===== src/rtl/apb_req_arbiter.sv =====
// apb_req_arbiter: round-robin arbiter sharing one APB bus between NUM_REQ requesters.
// Ports: P_clk/P_reset (sync, active-high); req_valid/req_rw/req_addr/req_wdata per-requester
// requests (flattened, requester i at [i*W +: W]); req_grant/req_done one-hot owner and
// completion pulse; req_err/req_rdata completion status; P_* APB master signals.
// Optional macro APB_TIMEOUT_EN terminates an ACCESS phase after TIMEOUT_CYCLES wait cycles.
module apb_req_arbiter #(
    parameter int NUM_REQ        = 4,
    parameter int ADDR_W         = 8,
    parameter int DATA_W         = 8,
    parameter int TIMEOUT_CYCLES = 16
) (
    input  logic                      P_clk,
    input  logic                      P_reset,
    input  logic [NUM_REQ-1:0]        req_valid,
    input  logic [NUM_REQ-1:0]        req_rw,
    input  logic [NUM_REQ*ADDR_W-1:0] req_addr,
    input  logic [NUM_REQ*DATA_W-1:0] req_wdata,
    output logic [NUM_REQ-1:0]        req_grant,
    output logic [NUM_REQ-1:0]        req_done,
    output logic                      req_err,
    output logic [DATA_W-1:0]         req_rdata,
    output logic                      P_sel,
    output logic                      P_enable,
    output logic                      P_write,
    output logic [ADDR_W-1:0]         P_addr,
    output logic [DATA_W-1:0]         P_wdata,
    input  logic [DATA_W-1:0]         P_rdata,
    input  logic                      P_ready,
    input  logic                      P_slverr
);
    localparam int IW = $clog2(NUM_REQ);
    typedef enum logic [1:0] {IDLE, SETUP, ACCESS} state_t;
    state_t state, state_d;
    logic [IW-1:0] ptr, own, win, idx;
    logic [NUM_REQ-1:0] avail;
    logic [ADDR_W-1:0] win_addr;
    logic [DATA_W-1:0] win_wdata;
    logic found, tmo, fin;
`ifdef APB_TIMEOUT_EN
    localparam int CW = $clog2(TIMEOUT_CYCLES + 1);
    logic [CW-1:0] cnt;
    assign tmo = state == ACCESS && !P_ready && cnt == CW'(TIMEOUT_CYCLES - 1);
    always_ff @(posedge P_clk)
        cnt <= (P_reset || state != ACCESS || P_ready || tmo) ? '0 : cnt + 1'b1;
`else
    // Constant false; TIMEOUT_CYCLES only matters when the timeout is built in.
    assign tmo = TIMEOUT_CYCLES < 0;
`endif
    assign fin = state == ACCESS && (P_ready || tmo);
    always_comb begin
        // A requester whose done is pulsing still shows its stale valid; keep it out.
        avail = req_valid & ~req_done;
        found = 1'b0;
        win   = ptr;
        idx   = ptr;
        for (int k = 0; k < NUM_REQ; k++) begin
            idx = IW'((int'(ptr) + k) % NUM_REQ);
            if (!found && avail[idx]) begin
                found = 1'b1;
                win   = idx;
            end
        end
        win_addr  = ADDR_W'(req_addr >> (int'(win) * ADDR_W));
        win_wdata = DATA_W'(req_wdata >> (int'(win) * DATA_W));
        state_d   = state == IDLE  ? (found ? SETUP : IDLE) :
                    state == SETUP ? ACCESS : (fin ? IDLE : ACCESS);
    end
    always_ff @(posedge P_clk)
        state <= P_reset ? IDLE : state_d;
    always_ff @(posedge P_clk) begin
        if (P_reset) begin
            ptr       <= '0;
            own       <= '0;
            req_grant <= '0;
            req_done  <= '0;
            req_err   <= 1'b0;
            req_rdata <= '0;
            P_sel     <= 1'b0;
            P_enable  <= 1'b0;
            P_write   <= 1'b0;
            P_addr    <= '0;
            P_wdata   <= '0;
        end else begin
            req_done <= fin ? NUM_REQ'(1) << own : '0;
            req_err  <= fin && (P_ready ? P_slverr : 1'b1);
            if (state == IDLE && found) begin
                P_sel     <= 1'b1;
                P_enable  <= 1'b0;
                P_addr    <= win_addr;
                P_write   <= req_rw[win];
                own       <= win;
                req_grant <= NUM_REQ'(1) << win;
                if (req_rw[win]) P_wdata <= win_wdata;
            end
            if (state == SETUP) P_enable <= 1'b1;
            if (fin) begin
                P_sel     <= 1'b0;
                P_enable  <= 1'b0;
                req_grant <= '0;
                ptr       <= own == IW'(NUM_REQ - 1) ? '0 : own + 1'b1;
                if (!P_ready) req_rdata <= '0;
                else if (!P_write) req_rdata <= P_rdata;
            end
        end
    end
endmodule


===== config.mk =====
export PLATFORM = asap7
export DESIGN_NAME = apb_req_arbiter
export DESIGN_NICKNAME = d
export VERILOG_FILES = /design/src/rtl/apb_req_arbiter.sv
export SDC_FILE = /design/constraint.sdc
export NUM_CORES = 1
export LEC_CHECK = 0
export BUFFER_PORTS_ARGS = -buffer_cell BUFx3_ASAP7_75t_R
export CORE_MARGIN = 0.75
export CORE_UTILIZATION = 53
export CORNER = TC
export CTS_CLUSTER_DIAMETER = 20
export DETAILED_ROUTE_END_ITERATION = 12
export PLACE_DENSITY = 0.84
export SLEW_MARGIN = 20
export SYNTH_ARGS = -nofsm -noshare
export SYNTH_HDL_FRONTEND = slang
export SYNTH_SLANG_ARGS = --single-unit

===== constraint.sdc =====
# times in ps, capacitances in fF
create_clock -name P_clk -period 620 [get_ports P_clk]
set_input_delay 62 -clock P_clk [delete_from_list [all_inputs] [get_ports P_clk]]
set_output_delay 62 -clock P_clk [all_outputs]
set_load 5 [all_outputs]

==> results of run 1 <==
path summary, 6_finish.rpt:
kind / start / to / slack, ps / depth (start not counted)
worst max-delay path: req_done[2] / P_wdata[7] / 263 / 7
worst min-delay path: P_slverr / req_err / 18 / 2
worst max register to register: req_done[2] / P_wdata[7] / 263 / 7
worst min register to register: P_sel / P_sel / 55 / 1
cells by family after synthesis:
group,Yosys count
xor gates and xnor gates,1
DFF,42
buffers and inverters,61
AOI/OAI and AO/OA,60
and+or+nand+nor,150
stage by stage:
step | hold WS, ps | worst slack, ps | utilization [%] | instance area (um^2)
floorplan | 52.3 | 334 | - | 36.1
global placement | 55.0 | 265 | 70.5 | 46.9
detailed placement | 55.2 | 257 | 70.5 | 46.9
CTS | 16.2 | 264 | 71.3 | 47.4
global route | 12.6 | 247 | 71.3 | 47.4
finish | 18.0 | 263 | 71.3 | 47.4
sequential cells by signal, summed over array words and instances, names as in the netlist:
signal and count:
P_addr 8, ptr 2, state 2, P_sel 1, P_write 1, req_err 1, req_grant 4, P_enable 1
req_done 4, own 2, P_wdata 8, req_rdata 8
per-layer routing:
metal / up-vias / GRT usage, % / wire (um) / part of all wire [%]
M7: - / 0 / 0 / 0
M6: 0 / 0 / 0 / 0
M5: 0 / 5.21 / 58 / 7.3
M4: 85 / 3.50 / 68 / 8.6
M3: 197 / 21.2 / 390 / 49
M2: 1530 / 21.3 / 277 / 35
M1: 1266 / - / - / -
synth_stat cells, drive strengths merged:
library cell | instances | area share, %
AND2 | 67 | 16
AND3 | 13 | 3.2
AO21 | 14 | 3.4
AO22 | 2 | 0.77
AO221 | 1 | 0.40
AO32 | 18 | 5.9
AOI21 | 4 | 1.3
AOI211 | 2 | 0.97
BUF | 16 | 3.9
DFFHQN | 42 | 34
INV | 45 | 5.5
NAND2 | 10 | 2.6
NAND3 | 1 | 0.44
NOR2 | 22 | 5.5
NOR3 | 1 | 0.44
OA21 | 4 | 1.1
OA211 | 11 | 3.6
OA22 | 4 | 1.6
OR2 | 1 | 0.48
OR3 | 35 | 8.5
XOR2 | 1 | 0.44
power groups by stage:
stage	clock network (W)	logic [W]	registers, W
5_1_grt	0.0000373	0.0000991	0.000102
2_1_floorplan	0	0.0000708	0.000103
3_3_place_gp	0	0.0000941	0.000105
3_5_place_dp	0	0.0000952	0.000105
4_1_cts	0.0000353	0.0000954	0.000101
6_report	0.0000347	0.0000950	0.000101
cell type report:
class | instances | share of cell area, %
clock buffer | 7 | 1.08
inverter | 45 | 4.16
multi-input combinational | 211 | 43.2
sequential | 42 | 25.9
tap | 60 | 3.69
timing repair buffer | 119 | 22.0
==> summary.md, run 1 <==
| Metric | Value |
|---|---|
| Net Sw Power | around 0.000078 W |
| Static leakage | roughly 45 nW |
| Number of synthesized register bits | 42 |
| Cell chain of the critical path | AND2x2 -> AO21x1 -> AO22x2 -> NAND2x2 -> AOI211x1 -> OR3x1 -> AO32x1 |
| Mapped Cells | 314 |
| Worst stage delay on the critical path | 70 ps |
| Int Pwr | between 0.00015 and 0.0002 W |
| Worst Path Arrival | a little over 400 ps |
| Switching part of the total power | between 30% and 40% |
| RePlAce Congestion | ~0.53 |
| Max-Cap Viols | 0 |
| CP top delay family | compound AO/OA/AOI/OAI gates |
| Clock power share | 15.0% |
| Vias | slightly above 3000 |
| Unrepaired setup endpoints after global routing | false |
| Compound-Gate Fraction of Synth Area | 19.0% |
| Maximum VDD drop | 1.37 mV |
| Bufs and invs on worst path | 0 |
| Post-synthesis net count | 398 |
| H-tree levels | 2 |
| Min cycle time layout | approximately 360 ps |
| PortBufs | between 100 and 150 |
| Clock root buffer | BUFx2 |
| Highest-delay cell along the critical path | DFFHQNx1 |
| Cell area after synthesis | approximately 36 um^2 |
| Drt total wl | approximately 800 um |
| Critical path endpoint category | register |
| Largest family of logic cells by synthesized area | simple AND/OR/NAND/NOR gates |
| Slew Limit Fails | 0 |
| Worst path required time | a little under 700 ps |
| Largest net degree at the start of global routing | 35 |
| Status | complete, no violations |
| Filler cell count | ~380 |
| Ports | 120 |
| Number of core rows | 30 |
| Grt ovf | 0 |
| Clock Latency Late Sink | 53 ps |
| Crit path kind | reg2reg |
| Core area | between 60 and 70 um^2 |
| Routed len/inst | roughly 1.6 um |
| Placed cell count | around 480 |
| Cell Pwr Density | approximately 4900 nW/um^2 |
| Final period util | between 50 and 60% |
| Share of cells above drive strength 1 | between 50% and 60% |
| # hold bufs at CTS | 0 |
| Sink Count | 42 |
| Final Power | 0.000231 W |
| DRT Pass-1 Iters | 3 |
| Post-DP HPWL | between 600 and 700 um |
| Die height | between 9 and 10 um |
| Warnings, synthesis | 1 |
| Finished Layout Cells | ~480 |
| Distinct cell type count after synthesis | 27 |
| Gate power share | approximately two fifths |
| Final Setup Violations | 0 |
| Commonest non-fill, non-tap cell in the layout | BUFx3 |
| Vias in the first global route | just over 3000 |
| Post-CTS setup buffer count | 0 |
| Slew margin rel. | slightly above 60% |
| XOR/XNOR Fraction of Synth Area | less than 1% |
| Fin Clk Skew | around 5.4 ps |
| Crit path launch type | register |
| Sequential area share after synthesis | 33.9% |
| Clock slew at reported path FFs | ~34 ps |
| Die area | between 90 and 100 um^2 |
| Resize count post-CTS | 0 |
| Final hold vios | 0 |
| Worst hold path class | in2reg |
| Max Clk Rate | roughly 2800 MHz |
| Die span in x | between 9 and 10 um |
| Flop pwr share | roughly 44% |
| Fin Setup TNS | 0 ps |
| Via density | 6.36 |
| Diode count | 0 |
| Syn avg cell area | about 0.11 um^2 |
| Simple-Gate Fraction of Synth Area | between 30% and 40% |
| Initial Util | approximately 54% |
| CP max FO | 21 |
| Adder-Cell Fraction of Synth Area | 0% |
| Inserted Clock Buffers | 5 |
| Actual slew at the worst max-slew pin | around 120 ps |
| Reg area | 12.2 um^2 |
| First-pass GRT wire length | 1320 um |
| Overall fraction of global-route tracks in use | 10.5% |
| Most frequent cells in the layout | BUFx3, AND2x2, INVx1 |
| CTS tree | done |
| Nets | slightly above 500 |
| Multi-input gate area | between 20 and 25 um^2 |
| 1st-iter DRT viols | 66 |
| DRC Markers | 0 |
| CTS Buffer Depth | 2 |
| Final antenna-violating net count | 0 |
| Layout area overhead | 31.2% |
No activity file was read; power rests on OpenSTA's default activity.
==> run 2: changes to the inputs <==
--- a/config.mk
+++ b/config.mk
@@ -7,11 +7,11 @@
 export LEC_CHECK = 0
 export BUFFER_PORTS_ARGS = -buffer_cell BUFx3_ASAP7_75t_R
 export CORE_MARGIN = 0.75
-export CORE_UTILIZATION = 53
+export CORE_UTILIZATION = 45
 export CORNER = TC
 export CTS_CLUSTER_DIAMETER = 20
 export DETAILED_ROUTE_END_ITERATION = 12
-export PLACE_DENSITY = 0.84
+export PLACE_DENSITY = 0.76
 export SLEW_MARGIN = 20
 export SYNTH_ARGS = -nofsm -noshare
 export SYNTH_HDL_FRONTEND = slang
==> constraint.sdc (replaced) <==
# times in ps, capacitances in fF
create_clock -name P_clk -period 320 [get_ports P_clk]
set_input_delay 32 -clock P_clk [delete_from_list [all_inputs] [get_ports P_clk]]
set_output_delay 32 -clock P_clk [all_outputs]
set_load 5 [all_outputs]
==> run 2 against run 1 <==
Register-to-register slack lost 250 ps. Sequential power up 94%. Critical path depth did not move. Clock power rose to 3.4 times the previous value. Power rose by 120%. Non-clock buffer count is 20 higher. Utilization fell by 6.6 points. First-iteration DRC count shrank 11%. Routed wire length grew 6.2%. Cell count grew 5.2%.
==> summary.md, run 2 (synthesis gave the netlist of run 1 again) <==
| Metric | Value |
|---|---|
| Status | complete, no violations (unchanged) |
| 1st-iter DRT viols | 59 (was 66) |
| Max-Cap Viols | 0 (unchanged) |
| Number of core rows | 32 (was 30) |
| Worst hold path class | in2reg (unchanged) |
| Final Setup Violations | 0 (unchanged) |
| Hold Path Depth | 3 (was 2) |
| Nets | 528 (was 508) |
| Diode count | 0 (unchanged) |
| CP max FO | 13 (was 21) |
| Slew margin rel. | 73.7% (was 61.5%) |
| M4 wire len | 86 um (was 68 um) |
| Clock power share | 23.2% (was 15.0%) |
| Die span in x | 10.5 um (was 9.75 um) |
| WHS | 17.0 ps (was 18.0 ps) |
| Clock Latency Late Sink | 56 ps (was 53 ps) |
| Unrepaired setup endpoints after global routing | false (unchanged) |
| Ports | 120 (unchanged) |
| Largest net degree at the start of global routing | 21 (was 35) |
| Vias in the first global route | 3206 (was 3119) |
| Maximum VDD drop | 3.28 mV (was 1.37 mV) |
| First-pass GRT wire length | 1360 um (was 1320 um) |
| Via density | 6.17 (was 6.36) |
| Die height | 10.5 um (was 9.75 um) |
| M2 wire length | 309 um (was 277 um) |
| Flop pwr share | 38.7% (was 43.9%) |
| DRC Markers | 0 (unchanged) |
| Drt total wl | 844 um (was 795 um) |
| Worst Path Arrival | 363 ps (was 409 ps) |
| DP Worst Slack | 14.3 ps (was 257 ps) |
| Switching part of the total power | 32.1% (was 33.5%) |
| Post-CTS setup buffer count | 0 (unchanged) |
| Static leakage | 47.7 nW (was 44.7 nW) |
| Gate power share | 38.1% (was 41.1%) |
| Die area | 109 um^2 (was 95.1 um^2) |
| Overall fraction of global-route tracks in use | 9.55% (was 10.5%) |
| Fin Clk Skew | 5.27 ps (was 5.41 ps) |
| Int Pwr | 0.000344 W (was 0.000154 W) |
| R2R cell count | 7 (unchanged) |
| Crit path launch type | register (unchanged) |
| Core area | 77.0 um^2 (was 66.5 um^2) |
| Grt ovf | 0 (unchanged) |
| CTS tree | done (unchanged) |
| Final WS setup | 14.8 ps (was 263 ps) |
| Sink Count | 42 (unchanged) |
| Layout area overhead | 37.8% (was 31.2%) |
| DRT Pass-1 Iters | 2 (was 3) |
| PortBufs | 119 (unchanged) |
| Final period util | 95.4% (was 57.6%) |
| Commonest non-fill, non-tap cell in the layout | BUFx3 (unchanged) |
| Post-DP HPWL | 660 um (was 618 um) |
| Max Clk Rate | 3280 MHz (was 2800 MHz) |
| Crit path kind | reg2reg (unchanged) |
| Most frequent cells in the layout | BUFx3, AND2x2, INVx1 (unchanged) |
| Inserted Clock Buffers | 5 (unchanged) |
| Clock slew at reported path FFs | 42 ps (was 34 ps) |
| Final Power | 0.000507 W (was 0.000231 W) |
| Actual slew at the worst max-slew pin | 84.1 ps (was 123 ps) |
| Critical path endpoint category | register (unchanged) |
| CTS Buffer Depth | 2 (unchanged) |
| Share of cells above drive strength 1 | 53.9% (was 51.4%) |
| Cell Pwr Density | 10200 nW/um^2 (was 4880 nW/um^2) |
| RePlAce Congestion | 0.548 (was 0.526) |
| Min cycle time layout | 305 ps (was 357 ps) |
| Vias | 3139 (was 3078) |
| Flop2flop setup slack | 15 ps (was 263 ps) |
| Top flop regs | P_addr x8, P_wdata x8, req_rdata x8 (unchanged) |
| Worst path required time | 378 ps (was 672 ps) |
| Initial Util | 46.9% (was 54.3%) |
| Final antenna-violating net count | 0 (unchanged) |
| M3 routed WL | 381 um (was 390 um) |
| Routed len/inst | 1.66 um (was 1.64 um) |
| Slew Limit Fails | 0 (unchanged) |
| Fin Setup TNS | 0 ps (unchanged) |
| H-tree levels | 2 (unchanged) |
| Final hold vios | 0 (unchanged) |
| Net Sw Power | 0.000163 W (was 0.0000775 W) |
| Clock root buffer | BUFx2 (unchanged) |
==> run 2: cell count changes in the layout (fill, tap and decap cells not counted) <==
cell    change
BUFx10      +1
INVx5       +1
BUFx6f      +1
OR3x2       +1
BUFx3       +8
BUFx24      +1
OR3x1       -1
BUFx2       +9
==> run 2: timing repair <==
item                                    in CTS  in global routing
endpoints found under the setup margin       0                  8
gates resized for setup                      0                  1
hold endpoints to repair                    10                  0
hold buffers                                11                  0
==> run 2: routing by layer <==
| layer | global-route usage (%) | vias up | share of wire (%) |
|---|---|---|---|
| M5 | 4.60 | 0 | 7.9 |
| M7 | 0 | - | 0 |
| M2 | 19.5 | 1550 | 37 |
| M6 | 0 | 0 | 0 |
| M1 | - | 1307 | - |
| M3 | 18.4 | 205 | 45 |
| M4 | 4.37 | 77 | 10 |
==> run 2: final cells by class <==
class | instances | area, um^2
fill | 432 | 27.2
multi-input combinational | 211 | 20.5
sequential | 42 | 12.2
timing repair buffer | 139 | 12.1
inverter | 45 | 1.97
tap | 64 | 1.87
clock buffer | 7 | 1.01
clock inverter | 1 | 0.102
==> run 2: critical path: stages, from the launching register on <==
cell,delay [ps]
DFFHQNx1,78
AO32x1,41
AO32x2,44
OR2x6,30
BUFx3,28
AND2x2,25
OR3x1,28
AO32x1,32
==> run 2: power by group through the flow <==
| stage | Clock (W) | Sequential, W | Combinational, W |
|---|---|---|---|
| floorplan | 0 | 0.000201 | 0.000137 |
| global placement | 0 | 0.000203 | 0.000190 |
| detailed placement | 0 | 0.000203 | 0.000191 |
| CTS | 0.000119 | 0.000196 | 0.000194 |
| global route | 0.000123 | 0.000197 | 0.000202 |
| finish | 0.000118 | 0.000196 | 0.000193 |
==> run 2: final timing paths <==
path	from	end
hold / removal	P_rdata[1]	req_rdata[1]
hold reg to reg	P_sel	P_sel
setup / recovery	req_done[3]	P_addr[6]
setup reg to reg	req_done[3]	P_addr[6]
==> run 2: per-stage QoR <==
stage | utilization, % | std cells | area (um^2)
finish | 64.6 | 509 | 49.7
global route | 64.6 | 509 | 49.7
detailed placement | 62.1 | 490 | 47.8
global placement | 62.1 | 490 | 47.8
floorplan | - | 314 | 36.1
CTS | 64.6 | 509 | 49.7
==> run 3: changes to the inputs <==
--- a/config.mk
+++ b/config.mk
@@ -6,7 +6,6 @@
 export NUM_CORES = 1
 export LEC_CHECK = 0
 export BUFFER_PORTS_ARGS = -buffer_cell BUFx3_ASAP7_75t_R
-export CORE_MARGIN = 0.75
 export CORE_UTILIZATION = 45
 export CORNER = TC
 export CTS_CLUSTER_DIAMETER = 20
==> run 3 against run 2 <==
Via count rose by 2.0%. Non-clock buffer count fell by 1. Clock-buffer cell count did not move. Sequential cell count did not move. Largest power group unchanged. Combinational power barely moved. Cell count fell by 0.20%. Power fell by 2.8%. Critical endpoint is now P_wdata[4].
==> summary.md, run 3 (synthesis gave the netlist of run 1 again) <==
| Metric | Value |
|---|---|
| Status | complete, no violations (unchanged) |
| Grt ovf | 0 (unchanged) |
| Share of cells above drive strength 1 | 53.6% (was 53.9%) |
| Via density | 6.30 (was 6.17) |
| Unrepaired setup endpoints after global routing | false (unchanged) |
| Post-DP HPWL | 701 um (was 660 um) |
| Worst hold path class | in2reg (unchanged) |
| GRT M4 Usage | 3.79% (was 4.37%) |
| Inserted Clock Buffers | 5 (unchanged) |
| Min cycle time layout | 310 ps (was 305 ps) |
| DRT Pass-1 Iters | 4 (was 2) |
| Worst path required time | 375 ps (was 378 ps) |
| Slew margin rel. | 74.6% (was 73.7%) |
| Vias | 3201 (was 3139) |
| M2 usage | 18.2% (was 19.5%) |
| CTS Buffer Depth | 2 (unchanged) |
| Static leakage | 47.3 nW (was 47.7 nW) |
| Max-Cap Viols | 0 (unchanged) |
| Initial Util | 46.9% (unchanged) |
| Clock Latency Late Sink | 54 ps (was 56 ps) |
| Maximum VDD drop | 3.18 mV (was 3.28 mV) |
| Sink Count | 42 (unchanged) |
| First-pass GRT wire length | 1410 um (was 1360 um) |
| Clock root buffer | BUFx2 (unchanged) |
| GRT M3 Usage | 17.3% (was 18.4%) |
| Ports | 120 (unchanged) |
| Crit path kind | reg2reg (unchanged) |
| Die height | 11.0 um (was 10.5 um) |
| Overall fraction of global-route tracks in use | 8.93% (was 9.55%) |
| Slew Limit Fails | 0 (unchanged) |
| Worst stage delay on the critical path | 71 ps (was 78 ps) |
| Diode count | 0 (unchanged) |
| Cell chain of the critical path | AND2x2 -> AO21x1 -> AO22x2 -> NAND2x2 -> AOI211x1 -> OR3x1 -> AO32x1 (was AO32x1 -> AO32x2 -> OR2x6 -> BUFx3 -> AND2x2 -> OR3x1 -> AO32x1) |
| Final hold vios | 0 (unchanged) |
| Highest-delay cell along the critical path | DFFHQNx1 (unchanged) |
| Actual slew at the worst max-slew pin | 81.4 ps (was 84.1 ps) |
| Final period util | 96.7% (was 95.4%) |
| H-tree levels | 2 (unchanged) |
| Max Clk Rate | 3230 MHz (was 3280 MHz) |
| Util after Layout | 64.3% (was 64.6%) |
| Drt total wl | 873 um (was 844 um) |
| Worst Path Arrival | 365 ps (was 363 ps) |
| 1st-iter DRT viols | 59 (unchanged) |
| Final Setup Violations | 0 (unchanged) |
| Commonest non-fill, non-tap cell in the layout | BUFx3 (unchanged) |
| Die area | 120 um^2 (was 109 um^2) |
| Layout area overhead | 37.1% (was 37.8%) |
| Most frequent cells in the layout | BUFx3, AND2x2, INVx1 (unchanged) |
| Clock slew at reported path FFs | 39 ps (was 42 ps) |
| CTS tree | done (unchanged) |
| Final antenna-violating net count | 0 (unchanged) |
| Most Crowded Layer GR | M2 (unchanged) |
| Fin Setup TNS | 0 ps (unchanged) |
| Cell Pwr Density | 9950 nW/um^2 (was 10200 nW/um^2) |
| Die span in x | 11.0 um (was 10.5 um) |
| Routed len/inst | 1.72 um (was 1.66 um) |
| DRC Markers | 0 (unchanged) |
| CP max FO | 9 (was 13) |
| Critical path endpoint category | register (unchanged) |
| Top flop regs | P_addr x8, P_wdata x8, req_rdata x8 (unchanged) |
| Crit path launch type | register (unchanged) |
| Largest net degree at the start of global routing | 19 (was 21) |
| Number of core rows | 32 (unchanged) |
| RePlAce Congestion | 0.547 (was 0.548) |
| Nets | 527 (was 528) |
| Core area | 77.0 um^2 (unchanged) |
| Fin Clk Skew | 5.16 ps (was 5.27 ps) |
| PortBufs | 119 (unchanged) |
| Vias in the first global route | 3192 (was 3206) |
-- run 3: what timing repair did --
action	in CTS	in global routing
resized for setup	0	0
hold endpoints to repair	6	3
setup endpoints to repair	0	0
hold buffers	7	3
setup buffers	0	0
-- run 3: per-layer routing --
metal,routed length (um),up-vias
M1,-,1305
M2,306,1607
M5,70,0
M4,91,72
M7,0,-
M6,0,0
M3,404,217
-- run 3: worst paths after layout --
path / from / to / slack, ps / cells past startpoint
hold reg to reg: P_sel / P_sel / 54 / 1
hold / removal: P_reset / P_write / 7 / 2
setup / recovery: req_done[2] / P_wdata[4] / 10 / 7
setup reg to reg: req_done[2] / P_wdata[4] / 10 / 7
-- run 3: metrics by stage --
stage | setup slack, ps | hold WS [ps] | total power (W) | std cells | area (um^2)
CTS | 10.1 | 0.0321 | 0.000493 | 505 | 49.3
global placement | 19.0 | 50.5 | 0.000393 | 490 | 47.8
detailed placement | 15.8 | 50.5 | 0.000395 | 490 | 47.8
global route | 0.496 | 2.37 | 0.000506 | 508 | 49.5
floorplan | 33.6 | 34.6 | 0.000338 | 314 | 36.1
finish | 10.4 | 6.91 | 0.000493 | 508 | 49.5
-- run 3: worst max-delay path, delay by kind of cell (launching register included) --
kind             cells  cell delay [ps]
AO/OA/AOI/OAI        4              127
flip-flops           1               71
AND/OR/NAND/NOR      3              111
-- run 3: report_power, final --
group | total [W] | internal (W) | switching, W
registers | 0.000196 | 0.000182 | 0.0000140
logic | 0.000193 | 0.0000999 | 0.0000931
clock network | 0.000104 | 0.0000512 | 0.0000524
total | 0.000493 | 0.000333 | 0.000160
-- run 3: cell type report --
cell class / count / area (um^2)
Fill cell: 449 / 27.5
Multi-Input combinational cell: 211 / 20.5
Sequential cell: 42 / 12.2
Timing Repair Buffer: 138 / 12.0
Inverter: 45 / 1.97
Tap cell: 64 / 1.87
Clock buffer: 7 / 0.875
Clock inverter: 1 / 0.0729
